Note: the PDK is modified. The flow below ran on ASAP7 with modified .lib files, in which the cells' delays, pin capacitances and power were randomly rescaled. The results are therefore not those of the original ASAP7. The other PDK files (.lef, .gds, wire RC) are unchanged.

`config.mk`:
```
export PLATFORM = asap7
export DESIGN_NAME = cache_ctrl_fsm_flat
export DESIGN_NICKNAME = d
export VERILOG_FILES = /design/src/rtl/cache_ctrl_if.sv /design/src/rtl/cache_ctrl_fsm.sv /design/src/flat_wrapper.sv
export SDC_FILE = /design/constraint.sdc
export NUM_CORES = 1
export LEC_CHECK = 0
export ABC_AREA = 1
export ABC_CLOCK_PERIOD_IN_PS = 210
export BUFFER_PORTS_ARGS = -buffer_cell BUFx2_ASAP7_75t_R
export CORE_MARGIN = 2.5
export CORE_UTILIZATION = 48
export CORNER = TC
export CTS_CLUSTER_DIAMETER = 40
export DETAILED_ROUTE_END_ITERATION = 6
export HOLD_SLACK_MARGIN = 8.0
export PLACE_DENSITY = 0.93
export SLEW_MARGIN = 20
export SYNTH_ARGS = -nofsm -noshare
export SYNTH_HDL_FRONTEND = slang
export SYNTH_SLANG_ARGS = --single-unit
export TC_NLDM_LIB_FILES = /design/modified/asap7sc7p5t_AO_RVT_TT_nldm_211120.lib /design/modified/asap7sc7p5t_INVBUF_RVT_TT_nldm_220122.lib /design/modified/asap7sc7p5t_OA_RVT_TT_nldm_211120.lib /design/modified/asap7sc7p5t_SIMPLE_RVT_TT_nldm_211120.lib /design/modified/asap7sc7p5t_SEQ_RVT_TT_nldm_220123.lib
```
`constraint.sdc`:
```
# times in ps, capacitances in fF
create_clock -name clk -period 210 [get_ports clk]
set_input_delay 0 -clock clk [delete_from_list [all_inputs] [get_ports clk]]
set_output_delay 0 -clock clk [all_outputs]
set_load 10 [all_outputs]
```
`src/rtl/cache_ctrl_if.sv`:
```
// rtl/cache_ctrl_if.sv - request, array and bus-bridge signal bundle for the L1 cache control FSM
interface cache_ctrl_if #(
    parameter int WAYS       = 4,
    parameter int LINE_BEATS = 16
);
    localparam int BW = $clog2(LINE_BEATS);

    // Pipeline request, tag compare results and bus-bridge handshakes into the FSM
    logic            valid;
    logic            op;
    logic            cache_hit;
    logic [WAYS-1:0] hit;
    logic [WAYS-1:0] lru_way;
    logic            victim_dirty;
    logic            r_rdy;
    logic            r_valid;
    logic            w_rdy;
    logic            b_done;

    // Array, buffer and bus-bridge controls from the FSM
    logic            rbuf_we;
    logic            mbuf_we;
    logic            rdata_sel;
    logic            way_sel_en;
    logic            data_valid;
    logic            r_req;
    logic            r_data_ready;
    logic            w_req;
    logic [WAYS-1:0] way_visit;
    logic [WAYS-1:0] mem_we;
    logic [WAYS-1:0] tagv_we;
    logic [WAYS-1:0] dirty_set;
    logic [WAYS-1:0] dirty_clr;
    logic [BW-1:0]   fill_beat;
    logic            stall;

    // Surrounding logic: drives requests and handshakes, consumes controls
    modport master (
        output valid, op, cache_hit, hit, lru_way, victim_dirty,
               r_rdy, r_valid, w_rdy, b_done,
        input  rbuf_we, mbuf_we, rdata_sel, way_sel_en, data_valid,
               r_req, r_data_ready, w_req, way_visit, mem_we, tagv_we,
               dirty_set, dirty_clr, fill_beat, stall
    );

    // Control FSM side
    modport slave (
        input  valid, op, cache_hit, hit, lru_way, victim_dirty,
               r_rdy, r_valid, w_rdy, b_done,
        output rbuf_we, mbuf_we, rdata_sel, way_sel_en, data_valid,
               r_req, r_data_ready, w_req, way_visit, mem_we, tagv_we,
               dirty_set, dirty_clr, fill_beat, stall
    );
endinterface

```
`src/rtl/cache_ctrl_fsm.sv`:
```
// rtl/cache_ctrl_fsm.sv - L1 cache main control FSM: lookup, dirty writeback, line refill
module cache_ctrl_fsm #(
    parameter int WAYS       = 4,
    parameter int LINE_BEATS = 16,
    parameter int WB_EN      = 1
) (
    input  logic         clk,
    input  logic         rstn,
    cache_ctrl_if.slave  bus
);
    localparam int   BW       = $clog2(LINE_BEATS);
    localparam logic WB       = (WB_EN != 0);
    localparam logic [BW-1:0] LAST_BEAT = BW'(LINE_BEATS - 1);

    typedef enum logic [2:0] {
        S_IDLE    = 3'd0,
        S_LOOKUP  = 3'd1,
        S_WB_REQ  = 3'd2,
        S_WB_RESP = 3'd3,
        S_REPLACE = 3'd4,
        S_REFILL  = 3'd5
    } state_t;

    state_t        r_state;
    logic [BW-1:0] r_fill_beat;

    // Store and dirty-victim qualifiers collapse to 0 in the read-only (I-cache) build
    logic w_store;
    logic w_wb_victim;
    logic w_last_beat;

    assign w_store     = WB & bus.op;
    assign w_wb_victim = WB & bus.victim_dirty;
    assign w_last_beat = (r_state == S_REFILL) && bus.r_valid && (r_fill_beat == LAST_BEAT);

    // State and refill beat counter; beat counter wraps naturally since LINE_BEATS is a power of 2
    always_ff @(posedge clk) begin
        if (!rstn) begin
            r_state     <= S_IDLE;
            r_fill_beat <= '0;
        end else begin
            case (r_state)
                S_IDLE: begin
                    if (bus.valid) r_state <= S_LOOKUP;
                end
                S_LOOKUP: begin
                    if (bus.cache_hit)
                        r_state <= bus.valid ? S_LOOKUP : S_IDLE;
                    else if (w_wb_victim)
                        r_state <= S_WB_REQ;
                    else
                        r_state <= S_REPLACE;
                end
                S_WB_REQ: begin
                    if (bus.w_rdy) r_state <= S_WB_RESP;
                end
                S_WB_RESP: begin
                    if (bus.b_done) r_state <= S_REPLACE;
                end
                S_REPLACE: begin
                    if (bus.r_rdy) begin
                        r_state     <= S_REFILL;
                        r_fill_beat <= '0;
                    end
                end
                S_REFILL: begin
                    if (bus.r_valid) begin
                        r_fill_beat <= r_fill_beat + BW'(1);
                        if (r_fill_beat == LAST_BEAT)
                            r_state <= bus.valid ? S_LOOKUP : S_IDLE;
                    end
                end
                default: begin
                    r_state     <= S_IDLE;
                    r_fill_beat <= '0;
                end
            endcase
        end
    end

    logic            w_rbuf_we;
    logic            w_mbuf_we;
    logic            w_rdata_sel;
    logic            w_way_sel_en;
    logic            w_data_valid;
    logic            w_r_req;
    logic            w_r_data_ready;
    logic            w_w_req;
    logic            w_stall;
    logic [WAYS-1:0] w_way_visit;
    logic [WAYS-1:0] w_mem_we;
    logic [WAYS-1:0] w_tagv_we;
    logic [WAYS-1:0] w_dirty_set;
    logic [WAYS-1:0] w_dirty_clr;

    // Output decode from state and inputs; while rstn is low only the IDLE decode is driven
    always_comb begin
        w_rbuf_we      = 1'b0;
        w_mbuf_we      = 1'b0;
        w_rdata_sel    = 1'b0;
        w_way_sel_en   = 1'b0;
        w_data_valid   = 1'b0;
        w_r_req        = 1'b0;
        w_r_data_ready = 1'b0;
        w_w_req        = 1'b0;
        w_stall        = 1'b0;
        w_way_visit    = '0;
        w_mem_we       = '0;
        w_tagv_we      = '0;
        w_dirty_set    = '0;
        w_dirty_clr    = '0;
        if (!rstn) begin
            w_rbuf_we = 1'b1;
        end else begin
            case (r_state)
                S_IDLE: begin
                    w_rbuf_we = 1'b1;
                end
                S_LOOKUP: begin
                    w_rdata_sel = 1'b1;
                    if (bus.cache_hit) begin
                        w_way_visit  = bus.hit;
                        w_way_sel_en = 1'b1;
                        w_rbuf_we    = 1'b1;
                        w_data_valid = 1'b1;
                        if (w_store) begin
                            w_mem_we    = bus.hit;
                            w_dirty_set = bus.hit;
                        end
                    end else begin
                        w_mbuf_we = 1'b1;
                        w_stall   = 1'b1;
                    end
                end
                S_WB_REQ: begin
                    w_w_req = WB;
                    w_stall = 1'b1;
                end
                S_WB_RESP: begin
                    w_stall = 1'b1;
                end
                S_REPLACE: begin
                    w_r_req = 1'b1;
                    w_stall = 1'b1;
                end
                S_REFILL: begin
                    w_r_data_ready = 1'b1;
                    w_stall        = 1'b1;
                    if (bus.r_valid)
                        w_mem_we = bus.lru_way;
                    if (w_last_beat) begin
                        w_tagv_we    = bus.lru_way;
                        w_way_visit  = bus.lru_way;
                        w_way_sel_en = 1'b1;
                        w_data_valid = 1'b1;
                        w_rbuf_we    = 1'b1;
                        w_stall      = 1'b0;
                        // The datapath merges a pending store into this last-beat write
                        if (w_store)
                            w_dirty_set = bus.lru_way;
                        else if (WB)
                            w_dirty_clr = bus.lru_way;
                    end
                end
                default: begin
                    w_rbuf_we = 1'b1;
                end
            endcase
        end
    end

    assign bus.rbuf_we      = w_rbuf_we;
    assign bus.mbuf_we      = w_mbuf_we;
    assign bus.rdata_sel    = w_rdata_sel;
    assign bus.way_sel_en   = w_way_sel_en;
    assign bus.data_valid   = w_data_valid;
    assign bus.r_req        = w_r_req;
    assign bus.r_data_ready = w_r_data_ready;
    assign bus.w_req        = w_w_req;
    assign bus.stall        = w_stall;
    assign bus.way_visit    = w_way_visit;
    assign bus.mem_we       = w_mem_we;
    assign bus.tagv_we      = w_tagv_we;
    assign bus.dirty_set    = w_dirty_set;
    assign bus.dirty_clr    = w_dirty_clr;
    assign bus.fill_beat    = rstn ? r_fill_beat : '0;
endmodule

```
`src/flat_wrapper.sv`:
```
// flat-port wrapper written by rule: the top's interface ports become plain ports
module cache_ctrl_fsm_flat 
#(
    parameter int WAYS       = 4,
    parameter int LINE_BEATS = 16,
    parameter int WB_EN      = 1
)
  (clk, rstn, bus_valid, bus_op, bus_cache_hit, bus_hit, bus_lru_way, bus_victim_dirty, bus_r_rdy, bus_r_valid, bus_w_rdy, bus_b_done, bus_rbuf_we, bus_mbuf_we, bus_rdata_sel, bus_way_sel_en, bus_data_valid, bus_r_req, bus_r_data_ready, bus_w_req, bus_way_visit, bus_mem_we, bus_tagv_we, bus_dirty_set, bus_dirty_clr, bus_fill_beat, bus_stall);
  cache_ctrl_if #(.WAYS(WAYS), .LINE_BEATS(LINE_BEATS)) bus_i ();
  input  logic clk;
  input  logic rstn;
  input wire logic [$bits(bus_i.valid)-1:0] bus_valid;
  input wire logic [$bits(bus_i.op)-1:0] bus_op;
  input wire logic [$bits(bus_i.cache_hit)-1:0] bus_cache_hit;
  input wire logic [$bits(bus_i.hit)-1:0] bus_hit;
  input wire logic [$bits(bus_i.lru_way)-1:0] bus_lru_way;
  input wire logic [$bits(bus_i.victim_dirty)-1:0] bus_victim_dirty;
  input wire logic [$bits(bus_i.r_rdy)-1:0] bus_r_rdy;
  input wire logic [$bits(bus_i.r_valid)-1:0] bus_r_valid;
  input wire logic [$bits(bus_i.w_rdy)-1:0] bus_w_rdy;
  input wire logic [$bits(bus_i.b_done)-1:0] bus_b_done;
  output wire logic [$bits(bus_i.rbuf_we)-1:0] bus_rbuf_we;
  output wire logic [$bits(bus_i.mbuf_we)-1:0] bus_mbuf_we;
  output wire logic [$bits(bus_i.rdata_sel)-1:0] bus_rdata_sel;
  output wire logic [$bits(bus_i.way_sel_en)-1:0] bus_way_sel_en;
  output wire logic [$bits(bus_i.data_valid)-1:0] bus_data_valid;
  output wire logic [$bits(bus_i.r_req)-1:0] bus_r_req;
  output wire logic [$bits(bus_i.r_data_ready)-1:0] bus_r_data_ready;
  output wire logic [$bits(bus_i.w_req)-1:0] bus_w_req;
  output wire logic [$bits(bus_i.way_visit)-1:0] bus_way_visit;
  output wire logic [$bits(bus_i.mem_we)-1:0] bus_mem_we;
  output wire logic [$bits(bus_i.tagv_we)-1:0] bus_tagv_we;
  output wire logic [$bits(bus_i.dirty_set)-1:0] bus_dirty_set;
  output wire logic [$bits(bus_i.dirty_clr)-1:0] bus_dirty_clr;
  output wire logic [$bits(bus_i.fill_beat)-1:0] bus_fill_beat;
  output wire logic [$bits(bus_i.stall)-1:0] bus_stall;
  assign bus_i.valid = bus_valid;
  assign bus_i.op = bus_op;
  assign bus_i.cache_hit = bus_cache_hit;
  assign bus_i.hit = bus_hit;
  assign bus_i.lru_way = bus_lru_way;
  assign bus_i.victim_dirty = bus_victim_dirty;
  assign bus_i.r_rdy = bus_r_rdy;
  assign bus_i.r_valid = bus_r_valid;
  assign bus_i.w_rdy = bus_w_rdy;
  assign bus_i.b_done = bus_b_done;
  assign bus_rbuf_we = bus_i.rbuf_we;
  assign bus_mbuf_we = bus_i.mbuf_we;
  assign bus_rdata_sel = bus_i.rdata_sel;
  assign bus_way_sel_en = bus_i.way_sel_en;
  assign bus_data_valid = bus_i.data_valid;
  assign bus_r_req = bus_i.r_req;
  assign bus_r_data_ready = bus_i.r_data_ready;
  assign bus_w_req = bus_i.w_req;
  assign bus_way_visit = bus_i.way_visit;
  assign bus_mem_we = bus_i.mem_we;
  assign bus_tagv_we = bus_i.tagv_we;
  assign bus_dirty_set = bus_i.dirty_set;
  assign bus_dirty_clr = bus_i.dirty_clr;
  assign bus_fill_beat = bus_i.fill_beat;
  assign bus_stall = bus_i.stall;
  cache_ctrl_fsm #(.WAYS(WAYS), .LINE_BEATS(LINE_BEATS), .WB_EN(WB_EN)) u_core (.clk(clk), .rstn(rstn), .bus(bus_i));
endmodule
```
`asap7_excerpts/config.mk`:
```
# Excerpt of asap7/config.mk
# The design's config.mk overrides what is set with ?=.
export DONT_USE_CELLS          = *x1p*_ASAP7* *xp*_ASAP7*
export DONT_USE_CELLS          += SDF* ICG*
export IO_PLACER_H             ?= M4
export IO_PLACER_V             ?= M5
export MIN_ROUTING_LAYER       ?= M2
export MIN_CLK_ROUTING_LAYER   ?= M4
export MAX_ROUTING_LAYER       ?= M7
```
`asap7_excerpts/tech.lef`:
```
# Excerpt of asap7/lef/asap7_tech_1x_201209.lef
LAYER M2
  TYPE ROUTING ;
  DIRECTION HORIZONTAL ;
  WIDTH 0.018 ;
  PITCH 0.045 0.036 ;
END M2
LAYER M3
  TYPE ROUTING ;
  DIRECTION VERTICAL ;
  PITCH 0.036 ;
  WIDTH 0.018 ;
END M3
LAYER M4
  TYPE ROUTING ;
  DIRECTION HORIZONTAL ;
  PITCH 0.048 ;
  WIDTH 0.024 ;
END M4
LAYER M5
  TYPE ROUTING ;
  DIRECTION VERTICAL ;
  PITCH 0.048 ;
  WIDTH 0.024 ;
END M5
LAYER M6
  TYPE ROUTING ;
  DIRECTION HORIZONTAL ;
  PITCH 0.064 ;
  WIDTH 0.032 ;
END M6
LAYER M7
  TYPE ROUTING ;
  DIRECTION VERTICAL ;
  PITCH 0.064 ;
  WIDTH 0.032 ;
  TYPE ROUTING ;
  DIRECTION VERTICAL ;
END M7
# Excerpt of asap7/lef/asap7sc7p5t_28_R_1x_220121a.lef
SITE asap7sc7p5t
  CLASS CORE ;
  SIZE 0.054 BY 0.270 ;
END asap7sc7p5t
```
`asap7_excerpts/setRC.tcl`:
```
# Excerpt of asap7/setRC.tcl
# kohm/um and fF/um, for estimates until the routed wires are extracted.
set_layer_rc -layer M2 -resistance 4.62311E-02 -capacitance 1.84542E-01
set_layer_rc -layer M3 -resistance 3.63251E-02 -capacitance 1.53955E-01
set_layer_rc -layer M4 -resistance 2.03083E-02 -capacitance 1.89434E-01
set_layer_rc -layer M5 -resistance 1.93005E-02 -capacitance 1.71593E-01
set_layer_rc -layer M6 -resistance 1.18619E-02 -capacitance 1.76146E-01
set_layer_rc -layer M7 -resistance 1.25311E-02 -capacitance 1.47030E-01
set_wire_rc -signal -resistance 3.23151E-02 -capacitance 1.73323E-01
set_wire_rc -clock -resistance 5.13971E-02 -capacitance 1.44549E-01
```
`asap7_excerpts/modified/cells.lib`:
```
/* Modified .lib (not the original ASAP7 values) */
/* An excerpt, not the whole library; the values are the modified ones that the flow read. It holds,
   for a selection of cell families, the type with the most total area after synthesis (run 1). It
   also covers part of the worst setup path after layout (run 1). Delay tables are given for some
   arcs of that path, cut to the rows and columns near its slews and loads. Of an arc's conditions,
   only those that set its delay on the path are kept. The other tables are samples, cut to their
   first index points. Units and nominal conditions, the same in each file, are given once.
   Everything else is left out. */
/* /design/modified/asap7sc7p5t_AO_RVT_TT_nldm_211120.lib (modified) */
library (asap7sc7p5t_AO_RVT_TT_nldm_211120) {
  delay_model : table_lookup;
  capacitive_load_unit (1,ff);
  leakage_power_unit : "1pW";
  time_unit : "1ps";
  voltage_unit : "1V";
  nom_voltage : 0.7;
  lu_table_template (delay_template_7x7_x1) {
    variable_1 : input_net_transition;
    variable_2 : total_output_net_capacitance;
  }
  cell (AO32x1_ASAP7_75t_R) {
    area : 0.11664;
    pin (Y) {
      direction : output;
      function : "(A1 * A2 * A3) + (B1 * B2)";
      timing () {
        related_pin : "A2";
        timing_sense : positive_unate;
        timing_type : combinational;
        when : "(A1 * A3 * B1 * !B2)";
        cell_rise (delay_template_7x7_x1) {
          index_1 ("5, 10, 20");
          index_2 ("0.72, 1.44");
          values ( \
            "13.0663, 15.2457", \
            "13.7933, 15.9745", \
            "15.1828, 17.3614" \
          );
        }
      }
    }
    pin (A1) {
      direction : input;
      capacitance : 0.432063;
    }
    pin (A2) {
      direction : input;
      capacitance : 0.35851;
    }
    pin (A3) {
      direction : input;
      capacitance : 0.400181;
    }
    pin (B1) {
      direction : input;
      capacitance : 0.381024;
    }
    pin (B2) {
      direction : input;
      capacitance : 0.344974;
    }
  }
  cell (AOI211x1_ASAP7_75t_R) {
    area : 0.17496;
    leakage_power () {
      value : 74.5912;
    }
    pin (Y) {
      direction : output;
      function : "(!A1 * !B * !C) + (!A2 * !B * !C)";
    }
    pin (A1) {
      direction : input;
      capacitance : 0.706363;
    }
    pin (A2) {
      direction : input;
      capacitance : 0.77835;
    }
    pin (B) {
      direction : input;
      capacitance : 0.757378;
    }
    pin (C) {
      direction : input;
      capacitance : 0.829203;
    }
  }
}
/* /design/modified/asap7sc7p5t_INVBUF_RVT_TT_nldm_220122.lib (modified) */
library (asap7sc7p5t_INVBUF_RVT_TT_nldm_211120) {
  lu_table_template (delay_template_7x7_x1) {
    variable_1 : input_net_transition;
    variable_2 : total_output_net_capacitance;
  }
  cell (BUFx2_ASAP7_75t_R) {
    area : 0.0729;
    leakage_power () {
      value : 76.3986;
    }
    pin (Y) {
      direction : output;
      function : "A";
      timing () {
        related_pin : "A";
        timing_sense : positive_unate;
        timing_type : combinational;
        cell_rise (delay_template_7x7_x1) {
          index_1 ("5, 10, 20");
          index_2 ("2.88, 5.76, 11.52, 23.04");
          values ( \
            "16.3958, 21.2332, 30.4943, 48.7783", \
            "17.7786, 22.7047, 31.9107, 50.1746", \
            "20.412, 25.2281, 34.4319, 52.7335" \
          );
        }
      }
    }
    pin (A) {
      direction : input;
      capacitance : 0.480851;
    }
  }
  cell (INVx1_ASAP7_75t_R) {
    area : 0.04374;
    leakage_power () {
      value : 42.9734;
    }
    pin (Y) {
      direction : output;
      function : "!A";
    }
    pin (A) {
      direction : input;
      capacitance : 0.644725;
    }
  }
  cell (INVx4_ASAP7_75t_R) {
    area : 0.08748;
    pin (Y) {
      direction : output;
      function : "!A";
      timing () {
        related_pin : "A";
        timing_sense : negative_unate;
        timing_type : combinational;
        cell_fall (delay_template_7x7_x1) {
          index_1 ("10, 20, 40");
          index_2 ("5.76, 11.52");
          values ( \
            "10.3244, 15.2293", \
            "13.5835, 18.9838", \
            "18.1012, 25.367" \
          );
        }
      }
    }
    pin (A) {
      direction : input;
      capacitance : 2.42991;
    }
  }
}
/* /design/modified/asap7sc7p5t_OA_RVT_TT_nldm_211120.lib (modified) */
library (asap7sc7p5t_OA_RVT_TT_nldm_211120) {
  lu_table_template (delay_template_7x7_x1) {
    variable_1 : input_net_transition;
    variable_2 : total_output_net_capacitance;
  }
  cell (OA21x2_ASAP7_75t_R) {
    area : 0.10206;
    leakage_power () {
      value : 74.6852;
    }
    pin (Y) {
      direction : output;
      function : "(A1 * B) + (A2 * B)";
      timing () {
        related_pin : "A1";
        timing_sense : positive_unate;
        timing_type : combinational;
        cell_rise (delay_template_7x7_x1) {
          index_1 ("5, 10");
          index_2 ("1.44, 2.88");
          values ( \
            "12.2002, 14.3334", \
            "13.0799, 15.2116" \
          );
        }
      }
    }
    pin (A1) {
      direction : input;
      capacitance : 0.637887;
    }
    pin (A2) {
      direction : input;
      capacitance : 0.672625;
    }
    pin (B) {
      direction : input;
      capacitance : 0.658552;
    }
  }
}
/* /design/modified/asap7sc7p5t_SIMPLE_RVT_TT_nldm_211120.lib (modified) */
library (asap7sc7p5t_SIMPLE_RVT_TT_nldm_211120) {
  lu_table_template (delay_template_7x7_x1) {
    variable_1 : input_net_transition;
    variable_2 : total_output_net_capacitance;
  }
  power_lut_template (power_template_7x7_x1) {
    variable_1 : input_transition_time;
    variable_2 : total_output_net_capacitance;
  }
  cell (AND2x4_ASAP7_75t_R) {
    area : 0.1458;
    pin (Y) {
      direction : output;
      function : "(A * B)";
      timing () {
        related_pin : "B";
        timing_sense : positive_unate;
        timing_type : combinational;
        cell_rise (delay_template_7x7_x1) {
          index_1 ("10, 20, 40");
          index_2 ("2.88, 5.76");
          values ( \
            "12.5109, 14.7306", \
            "14.4938, 16.7079", \
            "17.529, 19.7985" \
          );
        }
      }
    }
    pin (A) {
      direction : input;
      capacitance : 0.951223;
    }
    pin (B) {
      direction : input;
      capacitance : 0.917368;
    }
  }
  cell (AND3x1_ASAP7_75t_R) {
    area : 0.08748;
    leakage_power () {
      value : 69.5244;
    }
    pin (Y) {
      direction : output;
      function : "(A * B * C)";
      internal_power () {
        related_pin : "C";
        rise_power (power_template_7x7_x1) {
          index_1 ("5, 10");
          index_2 ("0.72, 1.44");
          values ( \
            "0.0826888, 0.0862958", \
            "0.0799697, 0.0834114" \
          );
        }
      }
    }
    pin (A) {
      direction : input;
      capacitance : 0.548472;
    }
    pin (B) {
      direction : input;
      capacitance : 0.514304;
    }
    pin (C) {
      direction : input;
      capacitance : 0.51363;
    }
  }
  cell (NAND2x1_ASAP7_75t_R) {
    area : 0.08748;
    leakage_power () {
      value : 52.9166;
    }
    pin (Y) {
      direction : output;
      function : "(!A) + (!B)";
      timing () {
        related_pin : "A";
        timing_sense : negative_unate;
        timing_type : combinational;
        cell_rise (delay_template_7x7_x1) {
          index_1 ("5, 10");
          index_2 ("0.72, 1.44, 2.88");
          values ( \
            "8.92431, 11.4735, 16.4456", \
            "10.3995, 13.0324, 17.9879" \
          );
        }
      }
    }
    pin (A) {
      direction : input;
      capacitance : 0.881263;
    }
    pin (B) {
      direction : input;
      capacitance : 0.881395;
    }
  }
  cell (NOR2x1_ASAP7_75t_R) {
    area : 0.08748;
    leakage_power () {
      value : 65.6502;
    }
    pin (Y) {
      direction : output;
      function : "(!A * !B)";
      timing () {
        related_pin : "B";
        timing_sense : negative_unate;
        timing_type : combinational;
        cell_rise (delay_template_7x7_x1) {
          index_1 ("5, 10, 20");
          index_2 ("2.88, 5.76");
          values ( \
            "11.3014, 18.7903", \
            "12.3095, 19.8372", \
            "14.4874, 22.0408" \
          );
        }
      }
      internal_power () {
        related_pin : "B";
        rise_power (power_template_7x7_x1) {
          index_1 ("5, 10, 20");
          index_2 ("0.72, 1.44, 2.88");
          values ( \
            "0.193869, 0.197668, 0.200399", \
            "0.187722, 0.193569, 0.195191", \
            "0.183502, 0.186617, 0.190079" \
          );
        }
      }
    }
    pin (A) {
      direction : input;
      capacitance : 0.871183;
    }
    pin (B) {
      direction : input;
      capacitance : 0.884947;
    }
  }
  cell (OR3x1_ASAP7_75t_R) {
    area : 0.08748;
    leakage_power () {
      value : 80.0171;
    }
    pin (Y) {
      direction : output;
      function : "(A) + (B) + (C)";
      timing () {
        related_pin : "A";
        timing_sense : positive_unate;
        timing_type : combinational;
        cell_rise (delay_template_7x7_x1) {
          index_1 ("5, 10, 20");
          index_2 ("0.72, 1.44");
          values ( \
            "11.309, 13.9102", \
            "12.7333, 15.3297", \
            "15.1771, 17.7797" \
          );
        }
      }
    }
    pin (A) {
      direction : input;
      capacitance : 0.656575;
    }
    pin (B) {
      direction : input;
      capacitance : 0.613899;
    }
    pin (C) {
      direction : input;
      capacitance : 0.614216;
    }
  }
}
/* /design/modified/asap7sc7p5t_SEQ_RVT_TT_nldm_220123.lib (modified) */
library (asap7sc7p5t_SEQ_RVT_TT_nldm_220123) {
  lu_table_template (delay_template_7x7) {
    variable_1 : input_net_transition;
    variable_2 : total_output_net_capacitance;
  }
  power_lut_template (passive_power_template_7x1) {
    variable_1 : input_transition_time;
  }
  cell (DFFHQNx1_ASAP7_75t_R) {
    area : 0.2916;
    leakage_power () {
      value : 119.463;
    }
    pin (QN) {
      direction : output;
      function : "IQN";
      timing () {
        related_pin : "CLK";
        timing_sense : non_unate;
        timing_type : rising_edge;
        cell_rise (delay_template_7x7) {
          index_1 ("10, 20");
          index_2 ("2.88, 5.76");
          values ( \
            "56.5136, 68.7549", \
            "59.5117, 71.754" \
          );
        }
      }
    }
    pin (CLK) {
      direction : input;
      capacitance : 0.484231;
      internal_power () {
        when : "(!D * !QN)";
        fall_power (passive_power_template_7x1) {
          index_1 ("5, 10, 20");
          values ( \
            "0.619744, 0.616037, 0.609666" \
          );
        }
      }
    }
    pin (D) {
      direction : input;
      capacitance : 0.569998;
    }
    ff (IQN,IQNN) {
      clocked_on : "CLK";
      next_state : "!D";
    }
  }
}
```
# results with the modified .lib
# Cells and area after synthesis (run 1), for the excerpt's cell types
synth_cells_by_type:
  columns: ["cell_type", "n", "total_area_um2"]
  rows:
  - ["DFFHQNx1", 7, 2.041]
  - ["AND3x1", 15, 1.312]
  - ["NOR2x1", 15, 1.312]
  - ["AOI211x1", 6, 1.050]
  - ["INVx1", 16, 0.700]
  - ["NAND2x1", 8, 0.700]
  - ["BUFx2", 8, 0.583]
  - ["OA21x2", 5, 0.510]
  - ["AO32x1", 4, 0.467]
  - ["AND2x4", 2, 0.292]
  - ["OR3x1", 2, 0.175]
  - ["INVx4", 1, 0.087]
  - ["other types (16)", 37, 4.491]
  - ["all cells", 126, 13.720]

# Slew, load and delay along the final worst setup path (run 1)
# Extracted parasitics: loads include the wires, and delays are computed at the effective capacitance, not at the whole load.
layout_launch:
  path_kind: "reg-to-output"
  launch_clock_arrival_ps: 29.9
layout_arcs:
  columns: ["cell_type", "pins", "edges", "input_wire_delay_ps", "input_transition_ps", "fanout", "load_fF", "cell_delay_ps", "out_arrival_ps"]
  rows:
  - ["DFFHQNx1", "CLK to QN", "rise to rise", 0.0, 14.3, 2, 3.08, 58.6, 88.5]
  - ["INVx4", "A to Y", "rise to fall", 0.1, 36.0, 5, 5.88, 17.1, 105.6]
  - ["NOR2x1", "B to Y", "fall to rise", 0.6, 19.9, 5, 3.77, 16.6, 122.9]
  - ["AND3x4", "A to Y", "rise to rise", 0.3, 26.1, 6, 4.88, 21.0, 144.2]
  - ["AND2x4", "B to Y", "rise to rise", 0.3, 12.3, 8, 4.62, 14.1, 158.5]
  - ["AO32x1", "A2 to Y", "rise to rise", 0.6, 10.6, 1, 0.56, 13.4, 172.5]
  - ["BUFx2", "A to Y", "rise to rise", 0.0, 7.1, 1, 10.76, 28.8, 201.3]
layout_path_end:
  arrival_ps: 203.2
  required_ps: 210.0
  setup_slack_ps: 6.8

# results with the modified .lib
==> flow_metrics.tcl, run 1 <==
set metrics [dict create \
    status "finished, final reports clean" \
    startpoint_type "flop" \
    firstDrtPassIters 3 \
    setup_viol 0 \
    fin_ws_ps 6.82 \
    overflow 0 \
    io_pins 51 \
    cp-end-kind "output port" \
    wl_m4_um 50 \
    core_area_um2 27.1 \
    cp.required_ps 210 \
    yosysSeqAreaShare 0.149 \
    cts_made_buffers 3 \
    port_buffers 50 \
    num-nets-final 207 \
    cts-root-buf "BUFx2" \
    slew_headroom 0.650 \
    grt_pass1_wl_um 612 \
    grt_max_degree 14 \
    tns_ps 0 \
    synth_nets 144 \
    cap_viol_max_count 0 \
    cp-startpoint "u_core.r_state[1]" \
    row_count 19 \
    m3_length_um 187 \
    detailedPlace.worstSlack_ps 31.8 \
    critPathCapture "bus_mem_we[3]" \
    final_antenna_net_count 0 \
    gp_congestion 0.471 \
    skew_ps 1.77 \
    postSynthCellCount 126 \
    fmax_mhz 4920 \
    area_growth_pct 40.2 \
    p_per_area_nw_per_um2 17700 \
    drt_iter0_markers 19 \
    r2r_cells 9 \
    htreeDepth 1 \
    avgSynthCellArea_um2 0.109 \
    rr_endpoint "u_core.r_state[2]" \
    min_period_ps 203 \
    r2r_start "u_core.r_state[2]" \
    clkLatencyLatePin_ps 30 \
    grt_use_total 0.0437 \
    drt-m2-wl_um 143 \
    yosys_warnings 1 \
    worstSetupPathType "flop to output port" \
    clock-sinks 7 \
    wl_per_cell_um 1.80 \
    cp_max_fo 8 \
    fp.dieW_um 10.3 \
    finalWirelength_um 406 \
    clk_pin_slew_ps 14 \
    ir_drop_v 0.00730 \
    dieHeight_um 10.3 \
    reg2reg_slack_ps 15 \
    whs_ps 8.67 \
    n_antenna_cell 0 \
    tightest_slew_ps 112 \
    routed_via_density 5.96 \
    hp-class "input port to flop" \
    synth.distinct_cells 28 \
    grt_setup_unrepaired "no" \
    drive_above_1_share 0.548 \
    min_period_over_period 0.968 \
    cts_buffer_depth 2 \
    utilization 0.708 \
    ys_ff_latch 7 \
    p_leak_uw 0.0127 \
    cts_tree "built" \
    start_util 0.505 \
    first_global_vias 1278 \
    hold_viol 0 \
    slew_violations 0 \
    vias 1348 \
    cp_data_arrival_time_ps 203 \
    syn_area_um2 13.7 \
    dp_hpwl_um 343 \
    drc 0 \
    die_area_um2 107 \
]
## cell usage in the layout, fill, tap and decap left out, drive strengths merged, types with 2 or more instances in the layout
master / Yosys / layout
OAI21: 2 / 2
BUF: 14 / 75
AO21: 5 / 5
OA21: 5 / 5
AND3: 17 / 17
INV: 18 / 19
AO32: 4 / 4
AOI21: 6 / 6
DFFHQN: 7 / 7
AOI211: 6 / 6
NOR2: 15 / 15
NOR3: 2 / 2
AND2: 11 / 11
OR3: 2 / 2
NAND2: 8 / 8
## worst min-delay path by stage
stage	cells after the start	end	from
4_1_cts	6	u_core.r_state[0]	bus_b_done
3_5_place_dp	3	u_core.r_state[1]	bus_victim_dirty
2_1_floorplan	2	u_core.r_state[1]	bus_victim_dirty
6_report	6	u_core.r_state[0]	bus_b_done
3_3_place_gp	3	u_core.r_state[1]	bus_victim_dirty
5_1_grt	6	u_core.r_state[0]	bus_b_done
## through the flow
| step | instance area, um2 | total power, uW | std cells |
|---|---|---|---|
| finish | 19.2 | 341 | 226 |
| global route | 19.2 | 353 | 226 |
| CTS | 18.7 | 337 | 221 |
| detailed placement | 17.5 | 301 | 204 |
| global placement | 17.5 | 298 | 204 |
| floorplan | 13.7 | 266 | 126 |
## layout make-up
class	instances	area, um2
Fill cell	147	7.92
Sequential cell	7	2.06
Timing Repair Buffer	72	5.48
Clock inverter	1	0.0583
Inverter	18	0.846
Multi-Input combinational cell	87	9.46
Clock buffer	3	0.219
Tap cell	38	1.11
## synthesized netlist by cell type, drive strengths merged
| library cell | instances | area, um2 |
|---|---|---|
| OAI21 | 2 | 0.233 |
| AND2 | 11 | 1.08 |
| AO32 | 4 | 0.467 |
| AND3 | 17 | 1.72 |
| AO21 | 5 | 0.496 |
| AOI22 | 1 | 0.146 |
| DFFHQN | 7 | 2.04 |
| OAI22 | 1 | 0.146 |
| AOI211 | 6 | 1.05 |
| NAND2 | 8 | 0.700 |
| BUF | 14 | 1.37 |
| AOI21 | 6 | 0.700 |
| INV | 18 | 0.846 |
| OA21 | 5 | 0.510 |
| NOR3 | 2 | 0.452 |
| OR3 | 2 | 0.175 |
| NAND3 | 1 | 0.160 |
| NOR2 | 15 | 1.31 |
| OA211 | 1 | 0.117 |
## worst max-delay path, cell delays in order (launching register included)
cell and delay, ps:
DFFHQNx1 59, INVx4 17, NOR2x1 17, AND3x4 21, AND2x4 14, AO32x1 13
BUFx2 29
## registers in the layout (all words and copies together) (netlist names)
name and cells:
u_core.r_state 3, u_core.r_fill_beat 4
## where the power goes
group          switching, uW  total, uW  internal (uW)  leakage [uW]
Clock                   16.9       26.1           9.27      0.000158
Combinational            169        248           78.8        0.0117
Sequential              8.24       67.0           58.7      0.000834
Total                    194        341            147        0.0127
## per-layer routing
metal | share of wire | up-vias | GRT usage
M7 | 0 | - | 0
M5 | 0.062 | 0 | 0.0201
M4 | 0.12 | 23 | 0.0280
M1 | - | 538 | -
M3 | 0.46 | 85 | 0.0858
M2 | 0.35 | 702 | 0.0798
M6 | 0 | 0 | 0
## cells by family (layout without fill, tap and decap cells)
| logic type | count (synthesis) | count (layout) | share of synthesized area |
|---|---|---|---|
| AND/OR/NAND/NOR | 56 | 56 | 0.408 |
| flip-flops | 7 | 7 | 0.149 |
| AO/OA/AOI/OAI | 31 | 31 | 0.282 |
| buffers and inverters | 32 | 94 | 0.162 |
## timing repair
action | 4_1_cts | 5_1_grt
setup endpoints to repair | 8 | 12
resized for setup | 1 | 7
setup buffers | 0 | 5
hold buffers | 13 | 0
hold endpoints to repair | 7 | 0
gates cloned | 0 | 0
No activity file was read; power rests on OpenSTA's default activity.
==> inputs of run 2 (changes only) <==
--- a/config.mk
+++ b/config.mk
@@ -6,15 +6,15 @@
 export NUM_CORES = 1
 export LEC_CHECK = 0
 export ABC_AREA = 1
-export ABC_CLOCK_PERIOD_IN_PS = 210
+export ABC_CLOCK_PERIOD_IN_PS = 250
 export BUFFER_PORTS_ARGS = -buffer_cell BUFx2_ASAP7_75t_R
 export CORE_MARGIN = 2.5
-export CORE_UTILIZATION = 48
+export CORE_UTILIZATION = 50
 export CORNER = TC
 export CTS_CLUSTER_DIAMETER = 40
 export DETAILED_ROUTE_END_ITERATION = 6
 export HOLD_SLACK_MARGIN = 8.0
-export PLACE_DENSITY = 0.93
+export PLACE_DENSITY = 0.95
 export SLEW_MARGIN = 20
 export SYNTH_ARGS = -nofsm -noshare
 export SYNTH_HDL_FRONTEND = slang
==> constraint.sdc (replaced) <==
# times in ps, capacitances in fF
create_clock -name clk -period 250 [get_ports clk]
set_input_delay 0 -clock clk [delete_from_list [all_inputs] [get_ports clk]]
set_output_delay 0 -clock clk [all_outputs]
set_load 10 [all_outputs]
# results with the modified .lib
==> run 2 against run 1 <==
Compared with the run above:
- cell count down 6.2%
- design area down 5.9%
- worst hold slack better by 1.9 ps
- sequential cell count unchanged
- routed wire length down 4.7%
- critical path type unchanged
- highest routed layer unchanged
- register-to-register slack better by 51 ps
- utilization up 0.98 points
- largest cell class unchanged
==> flow_metrics.tcl, run 2 (synthesis gave the netlist of run 1 again) <==
set metrics [dict create \
    pwr-share-clk 0.087 \
    hold_depth 6 \
    status "finished, final reports clean" \
    hold_viol 0 \
    grt_max_degree 14 \
    multi_input_area_um2 9.46 \
    finalWirelength_um 387 \
    utilization 0.718 \
    core_area_um2 25.2 \
    firstDrtPassIters 2 \
    routed_via_density 5.89 \
    mostFrequentLayoutCells "63 x BUFx2, 16 x INVx1, 15 x NOR2x1, 15 x AND3x1, 9 x AND2x2" \
    cts_resized 0 \
    min_period_over_period 0.903 \
    min_period_ps 226 \
    wl_m4_um 56 \
    drt-m2-wl_um 129 \
    grt_use_total 0.0446 \
    rr_endpoint "u_core.r_fill_beat[1]" \
    area_growth_pct 31.9 \
    drc 0 \
    hold_end "u_core.r_state[0]" \
    slew_violations 0 \
    clock-sinks 7 \
    ir_drop_v 0.00586 \
    comb_power_share 0.662 \
    gp_congestion 0.487 \
    first_global_vias 1264 \
    cp_data_arrival_time_ps 226 \
    port_buffers 50 \
    fillers 128 \
    grt_setup_unrepaired "no" \
    row_count 18 \
    wl_per_cell_um 1.83 \
    worstSetupPathType "flop to output port" \
    n_antenna_cell 0 \
    r2r_cells 6 \
    p_seq_frac 0.251 \
    hp-class "input port to flop" \
    fp.dieW_um 10.2 \
    die_area_um2 105 \
    drive_above_1_share 0.511 \
    final_antenna_net_count 0 \
    p_per_area_nw_per_um2 15000 \
    numPlacedInstances 198 \
    vias 1248 \
    p_sw_uw 156 \
    ctsHoldBuffers 10 \
    htreeDepth 1 \
    cap_viol_max_count 0 \
    fmax_mhz 4430 \
    min_from "bus_b_done" \
    reg2reg_slack_ps 66 \
    tns_ps 0 \
    start_util 0.545 \
    startpoint_type "flop" \
    whs_ps 10.5 \
    finalNonFillerCells 212 \
    cts_made_buffers 3 \
    cts_setup_buffers 0 \
    clk_pin_slew_ps 12 \
    p_leak_uw 0.0113 \
    p_int_uw 115 \
    final_common_cell "BUFx2" \
    cts_tree "built" \
    slew_headroom 0.664 \
    skew_ps 1.63 \
    reg_top3 "u_core.r_fill_beat (4), u_core.r_state (3)" \
    r2r_start "u_core.r_state[0]" \
    cts_buffer_depth 2 \
    cts-root-buf "BUFx2" \
    largest_reg_flops 4 \
    clkLatencyLatePin_ps 29 \
    setup_viol 0 \
    m3_length_um 171 \
    netSwitchingFraction 0.575 \
    drt_iter0_markers 23 \
    dp_hpwl_um 336 \
    num-nets-final 195 \
    overflow 0 \
    cp.required_ps 250 \
    cp-end-kind "output port" \
    io_pins 51 \
    tightest_slew_ps 108 \
    largest_register "u_core.r_fill_beat" \
    cp_max_fo 8 \
    top_layer "M5" \
    regArea_um2 2.04 \
    grt_pass1_wl_um 596 \
    dieHeight_um 10.2 \
]
run 2: changes by cell type in the layout (fill, tap and decap cells not counted):
cell / change
BUFx2: +4
INVx2: -1
DFFHQNx1: +1
BUFx3: -16
BUFx4: +1
DFFHQNx2: -1
run 2: area by class of cell:
type / instances / share of cell area
well taps: 36 / 0.0580
clock buffers: 4 / 0.0177
inverters: 18 / 0.0467
repair buffers: 60 / 0.242
multi-input cells: 87 / 0.523
flip-flops and latches: 7 / 0.113
run 2: worst max-delay path by stage:
stage | from | end | slack [ps] | cells past startpoint
2_1_floorplan | u_core.r_state[1] | bus_way_sel_en | 44 | 6
3_3_place_gp | u_core.r_state[1] | bus_dirty_set[1] | 61 | 6
3_5_place_dp | u_core.r_state[1] | bus_dirty_clr[3] | 58 | 6
4_1_cts | u_core.r_state[1] | bus_dirty_clr[3] | 24 | 6
5_1_grt | u_core.r_state[1] | bus_dirty_set[0] | 16 | 6
6_report | u_core.r_state[1] | bus_dirty_clr[3] | 24 | 6
run 2: stage by stage:
step | setup slack [ps] | instance area, um2 | power, uW
floorplan | 44.0 | 13.7 | 224
global placement | 61.1 | 17.0 | 243
detailed placement | 58.0 | 17.0 | 245
CTS | 24.3 | 18.1 | 272
global route | 16.4 | 18.1 | 281
finish | 24.4 | 18.1 | 271
run 2: worst max-delay path: stages, from the launching register on:
cell      delay, ps
DFFHQNx1         73
INVx4            22
NOR3x2           16
AND3x4           21
AND3x1           20
AND2x2           13
BUFx2            28
run 2: routing by layer:
metal | track usage | up-vias
M3 | 0.0849 | 80
M1 | - | 514
M6 | 0 | 0
M5 | 0.0200 | 0
M2 | 0.0815 | 630
M4 | 0.0329 | 24
M7 | 0 | -
run 2: power by group through the flow:
stage / Clock [uW] / Combinational (uW) / Sequential (uW)
after global routing: 24.7 / 187 / 69.1
after detailed placement: 0 / 176 / 69.1
after floorplan: 0 / 167 / 56.7
after CTS: 23.9 / 180 / 68.0
after global placement: 0 / 174 / 68.4
final: 23.6 / 180 / 68.0
==> inputs of run 3 (changes only) <==
--- a/config.mk
+++ b/config.mk
@@ -14,7 +14,7 @@
 export CTS_CLUSTER_DIAMETER = 40
 export DETAILED_ROUTE_END_ITERATION = 6
 export HOLD_SLACK_MARGIN = 8.0
-export PLACE_DENSITY = 0.95
+export PLACE_DENSITY = 0.82
 export SLEW_MARGIN = 20
 export SYNTH_ARGS = -nofsm -noshare
 export SYNTH_HDL_FRONTEND = slang
# results with the modified .lib
==> run 3 against run 2 <==
Compared with the run above:
- register-to-register slack got worse by 15 ps
- sequential cell count did not move
- worst setup slack got worse by 2.7 ps
- sequential share of layout area barely moved
- count of clock-buffer cells in the layout did not move
- critical path depth did not move
- first-iteration DRC count rose by 52%
- critical path type unchanged
- non-clock buffer count rose by 1
==> flow_metrics.tcl, run 3 (synthesis gave the netlist of run 1 again) <==
set metrics [dict create \
    grt_use_total 0.0456 \
    core_area_um2 25.2 \
    detailedPlace.worstSlack_ps 58.2 \
    die_area_um2 105 \
    finalPower_uw 274 \
    first_global_vias 1257 \
    final_common_cell "BUFx2" \
    io_pins 51 \
    routed_via_density 5.94 \
    skew_ps 1.83 \
    drive_above_1_share 0.514 \
    fillers 141 \
    comb_power_share 0.662 \
    slew_headroom 0.648 \
    p_sw_uw 159 \
    largest_register "u_core.r_fill_beat" \
    cp.required_ps 250 \
    fin_ws_ps 21.6 \
    min_period_ps 228 \
    min_period_over_period 0.913 \
    overflow 0 \
    mostFrequentLayoutCells "64 x BUFx2, 16 x INVx1, 15 x NOR2x1, 15 x AND3x1, 9 x AND2x2" \
    p_per_area_nw_per_um2 15100 \
    cts_tree "built" \
    cap_viol_max_count 0 \
    cp_data_arrival_time_ps 228 \
    row_count 18 \
    clkLatencyLatePin_ps 29 \
    fmax_mhz 4380 \
    status "finished, final reports clean" \
    firstDrtPassIters 2 \
    p_int_uw 116 \
    htreeDepth 1 \
    ir_drop_v 0.00596 \
    largest_reg_flops 4 \
    drt_iter0_markers 35 \
    tns_ps 0 \
    grt_pass1_wl_um 597 \
    cts_setup_buffers 0 \
    cp-end-kind "output port" \
    port_buffers 50 \
    netSwitchingFraction 0.578 \
    wl_per_cell_um 1.85 \
    worstSetupPathType "flop to output port" \
    hp-class "input port to flop" \
    clock-sinks 7 \
    dp_hpwl_um 331 \
    grt_max_degree 14 \
    grt_setup_unrepaired "no" \
    p_leak_uw 0.0114 \
    finalWirelength_um 395 \
    reg_top3 "u_core.r_fill_beat (4), u_core.r_state (3)" \
    p_seq_frac 0.251 \
    pwr-share-clk 0.086 \
    ctsHoldBuffers 11 \
    start_util 0.545 \
    num-nets-final 196 \
    dieHeight_um 10.2 \
    whs_ps 10.5 \
    vias 1266 \
    drc 0 \
    cts_buffer_depth 2 \
    final_antenna_net_count 0 \
    multi_input_area_um2 9.46 \
    fp.dieW_um 10.2 \
    cts-root-buf "BUFx2" \
    clk_pin_slew_ps 13 \
    tightest_slew_ps 113 \
    cp_max_fo 8 \
    area_growth_pct 32.4 \
    n_antenna_cell 0 \
    hold_viol 0 \
    startpoint_type "flop" \
    regArea_um2 2.04 \
    slew_violations 0 \
    cts_made_buffers 3 \
    cts_resized 0 \
    setup_viol 0 \
    gp_congestion 0.498 \
]
run 3: cell count changes in the layout (fill, tap and decap cells not counted), sizes merged:
cell,previous run,this run
BUF,64,65
run 3: worst max-delay path, cell delays in order (launching register included):
cell,delay [ps]
DFFHQNx1,74
INVx4,23
NOR3x2,16
AND3x4,21
AND3x1,20
OA21x2,13
BUFx2,28
run 3: final cells by class:
class | instances | area share
clock buffer | 4 | 0.0177
sequential | 7 | 0.112
tap | 36 | 0.0578
timing repair buffer | 61 | 0.245
inverter | 18 | 0.0465
multi-input combinational | 87 | 0.521
run 3: worst paths after layout:
check / endpoint / slack [ps] / cells after the start / start
min: u_core.r_state[0] / 11 / 6 / bus_b_done
max: bus_dirty_set[1] / 22 / 6 / u_core.r_state[1]
max reg2reg: u_core.r_state[2] / 51 / 7 / u_core.r_state[2]
min reg2reg: u_core.r_fill_beat[1] / 59 / 3 / u_core.r_fill_beat[1]
run 3: layer usage:
| layer | routed length, um | track usage |
|---|---|---|
| M5 | 47 | 0.0288 |
| M4 | 59 | 0.0360 |
| M6 | 0 | 0 |
| M3 | 175 | 0.0870 |
| M2 | 113 | 0.0737 |
| M7 | 0 | 0 |
run 3: power groups by stage:
| stage | clock network (uW) | registers [uW] | logic (uW) |
|---|---|---|---|
| 3_5_place_dp | 0 | 69.1 | 177 |
| 2_1_floorplan | 0 | 56.7 | 167 |
| 6_report | 23.7 | 69.0 | 182 |
| 4_1_cts | 23.6 | 68.5 | 182 |
| 3_3_place_gp | 0 | 68.9 | 175 |
| 5_1_grt | 24.6 | 69.2 | 189 |
run 3: per-stage QoR:
step	utilization	area (um2)	instances
after detailed placement	0.677	17.0	198
final	0.721	18.2	213
after global placement	0.677	17.0	198
after floorplan	-	13.7	126
after CTS	0.721	18.2	213
after global routing	0.721	18.2	213
